==> src/rtl/cpu_pkg.sv <==
`default_nettype none
// ---------------------------------------------------------------------------
// cpu_pkg : shared constants, opcodes and loader state type for the 8-bit accumulator CPU
// Revision 1.0
// ---------------------------------------------------------------------------
package cpu_pkg;

   localparam int ADDR_W = 5;
   localparam int DATA_W = 8;
   localparam int DEPTH  = 1 << ADDR_W;
   localparam int RUN_W  = 16;

   localparam logic [2:0] OP_HLT = 3'b000;
   localparam logic [2:0] OP_SKZ = 3'b001;
   localparam logic [2:0] OP_ADD = 3'b010;
   localparam logic [2:0] OP_AND = 3'b011;
   localparam logic [2:0] OP_XOR = 3'b100;
   localparam logic [2:0] OP_LDA = 3'b101;
   localparam logic [2:0] OP_STO = 3'b110;
   localparam logic [2:0] OP_JMP = 3'b111;

   typedef enum logic [1:0] {
      ST_IDLE = 2'd0,
      ST_LOAD = 2'd1,
      ST_RUN  = 2'd2,
      ST_DONE = 2'd3
   } loader_state_t;

   function automatic logic is_hlt(input logic [2:0] opcode);
      return opcode == OP_HLT;
   endfunction

endpackage
`default_nettype wire

==> src/rtl/cpu_program_loader_if.sv <==
`default_nettype none
// ---------------------------------------------------------------------------
// cpu_program_loader_if : host buffer/control bus plus CPU load and status lines
// Revision 1.0
// ---------------------------------------------------------------------------
interface cpu_program_loader_if;
   import cpu_pkg::*;

   logic              prog_we;
   logic [ADDR_W-1:0] prog_waddr;
   logic [DATA_W-1:0] prog_wdata;
   logic [ADDR_W:0]   prog_len;
   logic              start;
   logic              cpu_load;
   logic [DATA_W-1:0] cpu_data;
   logic [DATA_W-1:0] cpu_instr;
   logic [ADDR_W-1:0] cpu_pc;
   logic              busy;
   logic              done;
   logic              timed_out;
   logic              len_err;
   logic [ADDR_W-1:0] halt_pc;
   logic [RUN_W-1:0]  run_cycles;

   modport master (
      output prog_we, prog_waddr, prog_wdata, prog_len, start, cpu_instr, cpu_pc,
      input  cpu_load, cpu_data, busy, done, timed_out, len_err, halt_pc, run_cycles
   );

   modport slave (
      input  prog_we, prog_waddr, prog_wdata, prog_len, start, cpu_instr, cpu_pc,
      output cpu_load, cpu_data, busy, done, timed_out, len_err, halt_pc, run_cycles
   );

endinterface
`default_nettype wire

==> src/rtl/prog_buffer.sv <==
`default_nettype none
// ---------------------------------------------------------------------------
// prog_buffer : DEPTH x DATA_W one-write one-read RAM with registered read data
// Revision 1.0
// ---------------------------------------------------------------------------
module prog_buffer
   import cpu_pkg::*;
(
   input  logic              clock,
   input  logic              we,
   input  logic [ADDR_W-1:0] waddr,
   input  logic [DATA_W-1:0] wdata,
   input  logic [ADDR_W-1:0] raddr,
   output logic [DATA_W-1:0] rdata
);

   logic [DATA_W-1:0] r_mem [DEPTH];

   always_ff @(posedge clock) begin
      if (we) begin
         r_mem[waddr] <= wdata;
      end
      rdata <= r_mem[raddr];
   end

endmodule
`default_nettype wire

==> src/rtl/cpu_program_loader.sv <==
`default_nettype none
// ---------------------------------------------------------------------------
// cpu_program_loader : streams the program buffer into the CPU, then times its run to HLT
// Revision 1.0
// ---------------------------------------------------------------------------
module cpu_program_loader
   import cpu_pkg::*;
#(
   parameter int RUN_GUARD = 2,
   parameter int TIMEOUT   = 1024
)(
   input logic                 clock,
   input logic                 reset,
   cpu_program_loader_if.slave bus
);

   localparam logic [RUN_W-1:0]  C_GUARD    = RUN_W'(RUN_GUARD);
   localparam logic [RUN_W-1:0]  C_TMO_LAST = RUN_W'(TIMEOUT - 1);
   localparam logic [RUN_W-1:0]  C_RUN_ONE  = RUN_W'(1);
   localparam logic [ADDR_W:0]   C_DEPTH    = (ADDR_W+1)'(DEPTH);
   localparam logic [ADDR_W:0]   C_IDX_ONE  = (ADDR_W+1)'(1);

   loader_state_t     r_state;
   loader_state_t     w_state_nxt;
   logic [ADDR_W:0]   r_idx;
   logic [ADDR_W:0]   r_len;
   logic [ADDR_W:0]   w_idx_inc;
   logic [ADDR_W-1:0] w_raddr;
   logic [DATA_W-1:0] w_rdata;
   logic              w_busy;
   logic              w_len_ok;
   logic              w_accept;
   logic              w_reject;
   logic              w_last;
   logic              w_hlt;
   logic              w_tmo;
   logic              r_timed_out;
   logic              r_len_err;
   logic [ADDR_W-1:0] r_halt_pc;
   logic [RUN_W-1:0]  r_run_cycles;

   assign w_busy    = (r_state == ST_LOAD) || (r_state == ST_RUN);
   assign w_idx_inc = r_idx + C_IDX_ONE;
   assign w_last    = (w_idx_inc == r_len);
   assign w_len_ok  = (bus.prog_len != '0) && (bus.prog_len <= C_DEPTH);
   assign w_hlt     = is_hlt(bus.cpu_instr[DATA_W-1 -: 3]) && (r_run_cycles >= C_GUARD);
   assign w_tmo     = (r_run_cycles == C_TMO_LAST);

   // Address 0 is pre-read while idle so byte 0 is ready the cycle after start;
   // during LOAD the RAM always fetches one word ahead of the byte being driven.
   assign w_raddr = (r_state == ST_LOAD) ? w_idx_inc[ADDR_W-1:0] : '0;

   prog_buffer u_prog_buffer (
      .clock (clock),
      .we    (bus.prog_we && !w_busy),
      .waddr (bus.prog_waddr),
      .wdata (bus.prog_wdata),
      .raddr (w_raddr),
      .rdata (w_rdata)
   );

   always_ff @(posedge clock) begin
      if (reset) begin
         r_state <= ST_IDLE;
      end else begin
         r_state <= w_state_nxt;
      end
   end

   always_comb begin
      w_state_nxt  = r_state;
      w_accept     = 1'b0;
      w_reject     = 1'b0;
      bus.cpu_load = 1'b0;
      bus.cpu_data = '0;
      bus.busy     = w_busy;
      bus.done     = 1'b0;
      case (r_state)
         ST_IDLE, ST_DONE: begin
            bus.done = (r_state == ST_DONE);
            if (bus.start) begin
               if (w_len_ok) begin
                  w_accept    = 1'b1;
                  w_state_nxt = ST_LOAD;
               end else begin
                  w_reject    = 1'b1;
                  w_state_nxt = ST_DONE;
               end
            end
         end
         ST_LOAD: begin
            bus.cpu_load = 1'b1;
            bus.cpu_data = w_rdata;
            if (w_last) begin
               w_state_nxt = ST_RUN;
            end
         end
         ST_RUN: begin
            if (w_hlt || w_tmo) begin
               w_state_nxt = ST_DONE;
            end
         end
         default: w_state_nxt = ST_IDLE;
      endcase
   end

   always_ff @(posedge clock) begin
      if (reset) begin
         r_idx        <= '0;
         r_len        <= '0;
         r_timed_out  <= 1'b0;
         r_len_err    <= 1'b0;
         r_halt_pc    <= '0;
         r_run_cycles <= '0;
      end else begin
         if (w_accept) begin
            r_len        <= bus.prog_len;
            r_idx        <= '0;
            r_timed_out  <= 1'b0;
            r_len_err    <= 1'b0;
            r_run_cycles <= '0;
         end
         if (w_reject) begin
            r_len_err   <= 1'b1;
            r_timed_out <= 1'b0;
         end
         if (r_state == ST_LOAD) begin
            r_idx <= w_idx_inc;
         end
         if (r_state == ST_RUN) begin
            if (r_run_cycles != '1) begin
               r_run_cycles <= r_run_cycles + C_RUN_ONE;
            end
            // A halt on the timeout cycle takes priority over the timeout.
            if (w_hlt) begin
               r_halt_pc <= bus.cpu_pc;
            end else if (w_tmo) begin
               r_timed_out <= 1'b1;
            end
         end
      end
   end

   assign bus.timed_out  = r_timed_out;
   assign bus.len_err    = r_len_err;
   assign bus.halt_pc    = r_halt_pc;
   assign bus.run_cycles = r_run_cycles;

endmodule
`default_nettype wire

==> src/flat_wrapper.sv <==
// flat-port wrapper written by rule: the top's interface ports become plain ports
module cpu_program_loader_flat import cpu_pkg::*;
#(
   parameter int RUN_GUARD = 2,
   parameter int TIMEOUT   = 1024
)
  (clock, reset, bus_prog_we, bus_prog_waddr, bus_prog_wdata, bus_prog_len, bus_start, bus_cpu_instr, bus_cpu_pc, bus_cpu_load, bus_cpu_data, bus_busy, bus_done, bus_timed_out, bus_len_err, bus_halt_pc, bus_run_cycles);
  cpu_program_loader_if bus_i ();
  input logic clock;
  input logic reset;
  input wire logic [$bits(bus_i.prog_we)-1:0] bus_prog_we;
  input wire logic [$bits(bus_i.prog_waddr)-1:0] bus_prog_waddr;
  input wire logic [$bits(bus_i.prog_wdata)-1:0] bus_prog_wdata;
  input wire logic [$bits(bus_i.prog_len)-1:0] bus_prog_len;
  input wire logic [$bits(bus_i.start)-1:0] bus_start;
  input wire logic [$bits(bus_i.cpu_instr)-1:0] bus_cpu_instr;
  input wire logic [$bits(bus_i.cpu_pc)-1:0] bus_cpu_pc;
  output wire logic [$bits(bus_i.cpu_load)-1:0] bus_cpu_load;
  output wire logic [$bits(bus_i.cpu_data)-1:0] bus_cpu_data;
  output wire logic [$bits(bus_i.busy)-1:0] bus_busy;
  output wire logic [$bits(bus_i.done)-1:0] bus_done;
  output wire logic [$bits(bus_i.timed_out)-1:0] bus_timed_out;
  output wire logic [$bits(bus_i.len_err)-1:0] bus_len_err;
  output wire logic [$bits(bus_i.halt_pc)-1:0] bus_halt_pc;
  output wire logic [$bits(bus_i.run_cycles)-1:0] bus_run_cycles;
  assign bus_i.prog_we = bus_prog_we;
  assign bus_i.prog_waddr = bus_prog_waddr;
  assign bus_i.prog_wdata = bus_prog_wdata;
  assign bus_i.prog_len = bus_prog_len;
  assign bus_i.start = bus_start;
  assign bus_i.cpu_instr = bus_cpu_instr;
  assign bus_i.cpu_pc = bus_cpu_pc;
  assign bus_cpu_load = bus_i.cpu_load;
  assign bus_cpu_data = bus_i.cpu_data;
  assign bus_busy = bus_i.busy;
  assign bus_done = bus_i.done;
  assign bus_timed_out = bus_i.timed_out;
  assign bus_len_err = bus_i.len_err;
  assign bus_halt_pc = bus_i.halt_pc;
  assign bus_run_cycles = bus_i.run_cycles;
  cpu_program_loader #(.RUN_GUARD(RUN_GUARD), .TIMEOUT(TIMEOUT)) u_core (.clock(clock), .reset(reset), .bus(bus_i));
endmodule
==> config.mk <==
export PLATFORM = asap7
export DESIGN_NAME = cpu_program_loader_flat
export DESIGN_NICKNAME = d
export VERILOG_FILES = /design/src/rtl/cpu_pkg.sv /design/src/rtl/cpu_program_loader_if.sv /design/src/rtl/prog_buffer.sv /design/src/rtl/cpu_program_loader.sv /design/src/flat_wrapper.sv
export SDC_FILE = /design/constraint.sdc
export NUM_CORES = 1
export LEC_CHECK = 0
export BUFFER_PORTS_ARGS = -buffer_cell BUFx2_ASAP7_75t_R
export CORE_UTILIZATION = 60
export CORNER = TC
export CTS_CLUSTER_DIAMETER = 25
export DETAILED_ROUTE_END_ITERATION = 10
export HOLD_SLACK_MARGIN = 6.0
export PLACE_DENSITY_LB_ADDON = 0.15
export SLEW_MARGIN = 10
export SYNTH_ARGS = -nofsm -noshare
export SYNTH_HDL_FRONTEND = slang
export SYNTH_SLANG_ARGS = --single-unit
==> constraint.sdc <==
# times in ps, capacitances in fF
create_clock -name clock -period 370 [get_ports clock]
set_clock_uncertainty 20 [all_clocks]
set_input_delay 18.5 -clock clock [delete_from_list [all_inputs] [get_ports clock]]
set_output_delay 18.5 -clock clock [all_outputs]
set_load 2 [all_outputs]
==> results of run 1 <==
cell type report:
class / instances / share of cell area
Multi-Input combinational cell: 1081 / 0.479
Sequential cell: 301 / 0.379
Timing Repair Buffer: 221 / 0.0752
Clock buffer: 63 / 0.0397
Tap cell: 138 / 0.0174
Inverter: 45 / 0.00894
Clock inverter: 3 / 0.000945
logic make-up (layout without fill, tap and decap cells):
kind of cell | after synthesis | after routing
AO/OA/AOI/OAI | 521 | 521
XOR/XNOR | 12 | 12
buffers and inverters | 190 | 332
flip-flops | 301 | 301
AND/OR/NAND/NOR | 548 | 548
repair_timing:
action / CTS / global route
resized for setup: 0 / 1
setup endpoints to repair: 0 / 1
setup buffers: 0 / 0
hold endpoints to repair: 293 / 3
hold buffers: 117 / 1
worst reg2reg max path: stages (launching register included):
cell	delay, ps
DFFHQNx2	72
BUFx6f	30
BUFx3	32
AND3x1	37
BUFx3	34
AOI221x1	35
OA33x2	49
AOI21x1	21
AOI221x1	18
per-stage QoR:
stage	util	instances	power, mW
final	0.659	1852	3.45
after global routing	0.659	1852	3.54
after CTS	0.659	1851	3.44
after floorplan	-	1572	2.53
after global placement	0.608	1668	2.62
after detailed placement	0.608	1668	2.63
metal layers:
layer	global-route usage	part of all wire
M3	0.264	0.48
M5	0.0214	0.021
M6	0	0
M2	0.312	0.38
M4	0.0317	0.12
M7	0	0
sequential cells by signal (all words and copies together), names as in the netlist:
| register | flops |
|---|---|
| u_core.u_prog_buffer.r_mem | 256 |
| u_core.bus.run_cycles | 16 |
| u_core.u_prog_buffer.rdata | 8 |
| u_core.r_idx | 6 |
| u_core.r_len | 6 |
| u_core.bus.halt_pc | 5 |
| u_core.r_state | 2 |
| u_core.bus.len_err | 1 |
| u_core.bus.timed_out | 1 |
power groups by stage:
stage	logic, mW	clock network [mW]	registers, mW
6_report	0.965	0.812	1.67
5_1_grt	1.01	0.850	1.69
4_1_cts	0.957	0.815	1.67
3_5_place_dp	0.925	0	1.70
3_3_place_gp	0.919	0	1.70
2_1_floorplan	0.849	0	1.68
cell usage in the layout (no fill, tap or decap), types with 4 or more instances in the layout:
| master | Yosys | layout |
|---|---|---|
| INVx3 | 1 | 4 |
| AND2x2 | 80 | 80 |
| AND3x2 | 4 | 4 |
| AO221x1 | 81 | 81 |
| OA21x2 | 105 | 105 |
| AO21x1 | 201 | 201 |
| OR2x2 | 7 | 7 |
| AO21x2 | 19 | 19 |
| AOI211x1 | 18 | 18 |
| OR3x1 | 12 | 12 |
| OR4x1 | 7 | 7 |
| AND2x4 | 20 | 20 |
| OAI21x1 | 7 | 7 |
| BUFx6f | 26 | 10 |
| AOI221x1 | 8 | 8 |
| XNOR2x2 | 8 | 8 |
| AOI21x1 | 4 | 4 |
| DFFHQNx1 | 301 | 299 |
| NOR2x1 | 222 | 222 |
| AO32x1 | 42 | 42 |
| OA211x2 | 25 | 25 |
| BUFx4 | 0 | 5 |
| AND4x1 | 59 | 59 |
| BUFx2 | 85 | 201 |
| OA33x2 | 4 | 4 |
| NAND2x2 | 9 | 9 |
| BUFx3 | 29 | 27 |
| INVx1 | 42 | 41 |
| AND3x1 | 25 | 25 |
| NAND2x1 | 92 | 92 |
| AND3x4 | 4 | 4 |
| BUFx8 | 0 | 33 |
| AO22x1 | 5 | 5 |
worst paths after layout:
path                                                        start                                 to  slack [ps]  cells after the start
worst max-delay path                              u_core.r_idx[0]      u_core.u_prog_buffer.rdata[7]           7                      8
worst min-delay path                            bus_prog_wdata[7]  u_core.u_prog_buffer.r_mem[18][7]          11                      4
worst max register to register                    u_core.r_idx[0]      u_core.u_prog_buffer.rdata[7]           7                      8
worst min register to register  u_core.u_prog_buffer.r_mem[31][4]  u_core.u_prog_buffer.r_mem[31][4]          45                      2
==> results.cfg, run 1 <==
[floorplanning]
dieArea_sq_um = 436
core_sq_um = 351
rows = 69
die_x_um = 20.9
dieHeight_um = 20.9
start_util = 0.610
io_pins = 70

[timing]
slew_headroom = 0.552
worst_slew_pin_slew_ps = 143
hold_ws_ps = 10.8
period_needed_ps = 363
period_share = 0.980
fin_tns_setup_ps = 0
setup_violations = 0
timing_hold_violations_final = 0
rsz0062_at_grt = no
drv_slew = 0
fmax_mhz = 2760
worst_slack_ps = 7.43

[route]
drtPass1Iterations = 4
wl_m2_mm = 1.80
vias = 15300
route.m4.wl_um = 559
wl_per_cell_um = 2.55
dr_wl_m3_mm = 2.26
vias_per_cell = 8.26
dr.first_iter.drc_count = 389
drc_errors = 0
ant_nets = 0
wl_mm = 4.72

[worst_setup_path]
cp-end-kind = flip-flop
worstPathCellList = BUFx6f > BUFx3 > AND3x1 > BUFx3 > AOI221x1 > OA33x2 > AOI21x1 > AOI221x1
cp_top_family = compound AO/OA/AOI/OAI gates
slowest_delay_ps = 72
path_max_fanout = 14
critPathBufInv = 3
criticalPathCategory = reg2reg
start_kind = flip-flop
cp.arrival_ps = 430
slowest_stage = DFFHQNx2
worstPathRequired_ps = 437

[synth]
ys_async_sr_fraction = 0
syn_area_per_cell_sq_um = 0.136
ys_seq_area_frac = 0.410
synth_fa_ha_area_frac = 0
synthSimpleGateAreaFrac = 0.240
ys.flop_type = DFFHQNx1
yosys.cell_count.top_type = DFFHQNx1
synth_top_area_share = 0.410
yosysWarnings = 1
synth_xor_area_frac = 0.00913
synth.distinct_cells = 45
synthTopCellsByArea = DFFHQNx1, NOR2x1, AO21x1, AO221x1, OA21x2
synth_common_cells = DFFHQNx1, NOR2x1, AO21x1
synth.cell_area_sq_um = 214
post-synth-top-area-cell = DFFHQNx1
synth_compound_area_frac = 0.269
synthCells = 1572
synth_comb_area_leader = compound AO/OA/AOI/OAI gates
ys_ff_latch = 301
syn_nets = 1608

[power_and_ir_drop]
comb_power_share = 0.280
peakVddDrop_mv = 4.66
p_switching_uw = 954
seqPwrFrac = 0.485
intPower_mw = 2.50
sw_frac_of_total = 0.277
p_leak_nw = 203
pwr_density_cell_mw_per_mm2 = 14900
clkPwrFrac = 0.235

[finish]
fill_cells = 1786
final_area_sq_um = 232
syn_to_final_growth_pct = 8.17
seqCellArea_sq_um = 87.8
num_antenna_cells = 0
drive_gt1_frac = 0.340
multi_input_area_sq_um = 111
nNetsFinal = 1724

[place]
dpl_worst_slack_ps = 13.1
placed_cell_area_sq_um = 214
dp_hpwl_mm = 2.78
io_buffers = 64
gp_congestion = 0.577

[clocking]
cts_made_buffers = 38
cts_tree = built
clk_pin_slew_ps = 16
cts-root-buf = BUFx4
htree_num_levels = 2
clk_latency_ps = 103
clock_path_buffers = 3
cts.sink_count = 301

[global_route]
grt_pass1_vias = 13600
grtUsageTotal = 0.130
grt-ovfl-total = 0
grt_max_degree = 67
grt_first_pass_wirelength_mm = 7.28

[run_status]
status = complete, no violations

[worst_hold_path]
hold_path.class = in2reg

[run]
cap_viol_max_count = 0
(Power assumes the default switching activity.)
==> inputs of run 2 (changes only) <==
--- a/config.mk
+++ b/config.mk
@@ -9,9 +9,12 @@
 export CORE_UTILIZATION = 60
 export CORNER = TC
 export CTS_CLUSTER_DIAMETER = 25
+export CTS_CLUSTER_SIZE = 20
 export DETAILED_ROUTE_END_ITERATION = 10
 export HOLD_SLACK_MARGIN = 6.0
 export PLACE_DENSITY_LB_ADDON = 0.15
+export REMOVE_ABC_BUFFERS = 1
+export SKIP_CTS_REPAIR_TIMING = 1
 export SLEW_MARGIN = 10
 export SYNTH_ARGS = -nofsm -noshare
 export SYNTH_HDL_FRONTEND = slang
==> results.cfg, run 2 (synthesis results as in run 1) <==
[finish]
num_antenna_cells = 0
syn_to_final_growth_pct = 6.40
multi_input_area_sq_um = 111
regMostFlops = u_core.u_prog_buffer.r_mem
layout_common_cells = DFFHQNx1, NOR2x1, AO21x1
nNetsFinal = 1721
fill_cells = 1805
largest_reg_flops = 256
final_common_cell = DFFHQNx1
drive_gt1_frac = 0.332
seqCellArea_sq_um = 87.8
stdcell_count = 1830

[worst_setup_path]
reg2reg_from = u_core.r_idx[0]
startpoint = u_core.r_idx[0]
path_max_fanout = 17
cp.arrival_ps = 425
criticalPathCategory = reg2reg
r2r_slack_ps = 7
cp-end-kind = flip-flop
start_kind = flip-flop
slowest_delay_ps = 85
worstPathCellList = BUFx2 > OAI21x1 > AND2x4 > NAND2x1 > BUFx3 > OA211x2 > OA31x2 > AOI221x1
slowest_stage = DFFHQNx3
worstPathRequired_ps = 432

[place]
gp_congestion = 0.569
dp_hpwl_mm = 2.91
io_buffers = 64
place_inst = 1671
dpl_worst_slack_ps = 7.30

[route]
dr.first_iter.drc_count = 360
drtPass1Iterations = 4
ant_nets = 0
wl_per_cell_um = 2.67
vias_per_cell = 8.43
drc_errors = 0
vias = 15400
wl_mm = 4.89

[floorplanning]
rows = 69
io_pins = 70
dieHeight_um = 20.9
die_x_um = 20.9
dieArea_sq_um = 436
core_sq_um = 351
start_util = 0.610

[timing]
worst_slack_ps = 6.82
worst_slew_pin_slew_ps = 157
fmax_mhz = 2750
slew_headroom = 0.508
period_needed_ps = 363
timing_hold_violations_final = 0
setup_violations = 0
drv_slew = 0
hold_ws_ps = 8.07
period_share = 0.982
rsz0062_at_grt = no

[global_route]
grt_first_pass_wirelength_mm = 7.04
use_m4 = 0.0248
gr-usage-m3 = 0.246
grt_busiest_layer = M2
grt-ovfl-total = 0
grt_use_m2 = 0.324
grt_max_degree = 67
grt_pass1_vias = 12800
grtUsageTotal = 0.125

[clocking]
cts.sink_count = 301
clk_pin_slew_ps = 23
htree_num_levels = 1
clk_latency_ps = 97
cts_tree = built
cts_made_buffers = 19
clock_path_buffers = 3
cts-root-buf = BUFx4

[power_and_ir_drop]
p_leak_nw = 198
intPower_mw = 2.21
seqPwrFrac = 0.531
comb_power_share = 0.312
power_mw = 3.14
sw_frac_of_total = 0.295
p_switching_uw = 925
clkPwrFrac = 0.157
pwr_density_cell_mw_per_mm2 = 13800
peakVddDrop_mv = 4.11

[run]
cap_viol_max_count = 0

[worst_hold_path]
hold_path.class = in2reg
min-delay-start = bus_prog_wdata[1]

[run_status]
status = complete, no violations
run 2: cell types whose count changed in the layout (fill, tap and decap cells not counted), moves of 2 or more:
cell	previous run	this run
BUFx6f	10	13
BUFx24	2	0
BUFx10	3	1
BUFx8	33	16
BUFx4f	3	0
BUFx2	201	197
BUFx3	27	33
BUFx4	5	3
run 2: routing by layer:
metal,vias to the layer above,wire length (um),part of all wire
M4,63,571,0.12
M7,-,0,0
M1,5791,-,-
M6,0,0,0
M5,0,70,0.014
M3,1070,2330,0.48
M2,8500,1920,0.39
run 2: final timing paths:
kind	end	depth (start not counted)
min	u_core.u_prog_buffer.r_mem[17][1]	6
min reg2reg	u_core.u_prog_buffer.r_mem[31][0]	2
max reg2reg	u_core.u_prog_buffer.rdata[5]	8
max	u_core.u_prog_buffer.rdata[5]	8
run 2: power by group through the flow:
stage / registers [mW] / logic (mW) / clock network, mW
final: 1.67 / 0.978 / 0.493
after CTS: 1.67 / 0.936 / 0.492
after global routing: 1.68 / 1.02 / 0.515
after floorplan: 1.70 / 0.769 / 0
after global placement: 1.71 / 0.924 / 0
after detailed placement: 1.71 / 0.931 / 0
run 2: per-stage QoR:
stage | cell area [sq um] | utilization | TNS (ps)
2_1_floorplan | 201 | - | -48999
3_3_place_gp | 214 | 0.609 | 0
3_5_place_dp | 214 | 0.609 | 0
4_1_cts | 218 | 0.621 | -4.12
5_1_grt | 228 | 0.649 | 0
6_report | 228 | 0.649 | 0
run 2: critical path, delay by kind of cell, from the launching register on:
family	cells	cell delay, ps
buffers and inverters	2	70
AO/OA/AOI/OAI	4	116
flip-flops	1	85
AND/OR/NAND/NOR	2	52
run 2: layout make-up:
type | count | share of cell area
Sequential cell | 301 | 0.386
Clock buffer | 26 | 0.0159
Inverter | 45 | 0.00915
Clock inverter | 2 | 0.00211
Multi-Input combinational cell | 1081 | 0.487
Timing Repair Buffer | 237 | 0.0827
Tap cell | 138 | 0.0177
==> inputs of run 3 (changes only) <==
--- a/config.mk
+++ b/config.mk
@@ -6,7 +6,7 @@
 export NUM_CORES = 1
 export LEC_CHECK = 0
 export BUFFER_PORTS_ARGS = -buffer_cell BUFx2_ASAP7_75t_R
-export CORE_UTILIZATION = 60
+export CORE_UTILIZATION = 50
 export CORNER = TC
 export CTS_CLUSTER_DIAMETER = 25
 export CTS_CLUSTER_SIZE = 20
==> results.cfg, run 3 (synthesis results as in run 1) <==
[timing]
fin_tns_setup_ps = 0
slew_headroom = 0.519
worst_slack_ps = 6.44
period_share = 0.983
hold_ws_ps = 9.83
worst_slew_pin_slew_ps = 154
fmax_mhz = 2750
period_needed_ps = 364
setup_violations = 0
drv_slew = 0
rsz0062_at_grt = no
timing_hold_violations_final = 0

[worst_setup_path]
reg2reg_depth = 7
reg2reg_to = u_core.u_prog_buffer.rdata[5]
reg2reg_from = u_core.r_idx[0]
cp.arrival_ps = 427
worstPathCellList = XOR2x1 > BUFx3 > AND3x1 > AO221x1 > AND3x1 > OA211x2 > AOI221x1
cp-end-kind = flip-flop
criticalPathCategory = reg2reg
r2r_slack_ps = 6
slowest_stage = DFFHQNx3
worstPathRequired_ps = 433
path_common_cell = AND3x1
cp_top_family = compound AO/OA/AOI/OAI gates
slowest_delay_ps = 87
critPathBufInv = 1
path_max_fanout = 15
start_kind = flip-flop

[worst_hold_path]
hold_path_depth = 6
hold_path.class = in2reg
min-delay-start = bus_cpu_instr[7]
hold-path-endpoint = u_core.r_state[0]

[clocking]
cts-root-buf = BUFx4
cts_made_buffers = 19
cts.sink_count = 301
htree_num_levels = 1
clock_path_buffers = 3
clk_latency_ps = 100
cts_tree = built
clk_pin_slew_ps = 25

[global_route]
grtUsageTotal = 0.110
grt_first_pass_wirelength_mm = 7.23
grt_pass1_vias = 12700
grt-ovfl-total = 0
grt_max_degree = 67

[floorplanning]
die_x_um = 22.7
core_sq_um = 423
rows = 76
start_util = 0.506
dieHeight_um = 22.7
dieArea_sq_um = 515
io_pins = 70

[finish]
layout_common_cells = DFFHQNx1, NOR2x1, BUFx2
drive_gt1_frac = 0.331
num_antenna_cells = 0
nNetsFinal = 1720
final_area_sq_um = 228
regMostFlops = u_core.u_prog_buffer.r_mem
largest_reg_flops = 256
syn_to_final_growth_pct = 6.48
final_common_cell = DFFHQNx1

[place]
gp_congestion = 0.580
dp_hpwl_mm = 3.00
placed_cell_area_sq_um = 214
dpl_worst_slack_ps = 10.2
io_buffers = 64

[run_status]
status = complete, no violations

[route]
ant_nets = 0
wl_per_cell_um = 2.72
vias = 15200
wl_mm = 5.01
dr.first_iter.drc_count = 513
vias_per_cell = 8.24
drtPass1Iterations = 4
drc_errors = 0

[run]
cap_viol_max_count = 0

[power_and_ir_drop]
pwr_density_cell_mw_per_mm2 = 13800
peakVddDrop_mv = 4.71
p_leak_nw = 197
power_mw = 3.14
## run 3: cell count changes in the layout (fill, tap and decap cells not counted)
cell / delta
INVx2: +1
INVx3: -1
DFFHQNx2: -1
BUFx2: +5
BUFx10: +2
BUFx6f: -4
DFFHQNx1: +1
BUFx3: -4
AND2x4: -1
AND2x2: +1
## run 3: stage by stage
stage | cells | util
after global placement | 1681 | 0.505
final | 1843 | 0.538
after CTS | 1709 | 0.515
after global routing | 1843 | 0.538
after floorplan | 1427 | -
after detailed placement | 1681 | 0.505
## run 3: layout make-up
cell class	instances	area, sq um
multi-input combinational	1081	111
inverter	45	2.07
fill	2120	195
tap	152	4.43
sequential	301	87.8
timing repair buffer	236	18.7
clock inverter	2	0.481
clock buffer	26	3.62
## run 3: where the power goes
part	total [mW]	switching (mW)	internal, mW	leakage (nW)
clock	0.497	0.310	0.187	5.10
combinational	0.978	0.419	0.560	124
sequential	1.66	0.199	1.46	67.8
total	3.14	0.928	2.21	197
## run 3: routing by layer
metal  up-vias  global-route usage  wire [um]
M1        5789                   -          -
M2        8496               0.296       2170
M3         826               0.208       2320
M4          73              0.0194        447
M5           2              0.0133         76
M6           0                   0          3
M7           -                   0          0
## run 3: worst max-delay path by stage
stage | slack, ps | cells after the start | endpoint | start
after detailed placement | 10 | 7 | u_core.u_prog_buffer.rdata[5] | u_core.r_idx[0]
after floorplan | -581 | 6 | u_core.u_prog_buffer.rdata[7] | u_core.r_idx[0]
after CTS | 9 | 7 | u_core.u_prog_buffer.rdata[5] | u_core.r_idx[0]
after global routing | 1 | 8 | u_core.u_prog_buffer.r_mem[19][5] | u_core.r_state[0]
after global placement | 11 | 7 | u_core.u_prog_buffer.rdata[5] | u_core.r_idx[0]
final | 6 | 7 | u_core.u_prog_buffer.rdata[5] | u_core.r_idx[0]
## run 3: worst reg2reg max path: cells and delay by family (launching register included)
kind / cells / stage delay, ps
AO/OA/AOI/OAI: 3 / 95
AND/OR/NAND/NOR: 2 / 73
buffers and inverters: 1 / 36
flip-flops: 1 / 87
XOR/XNOR: 1 / 37
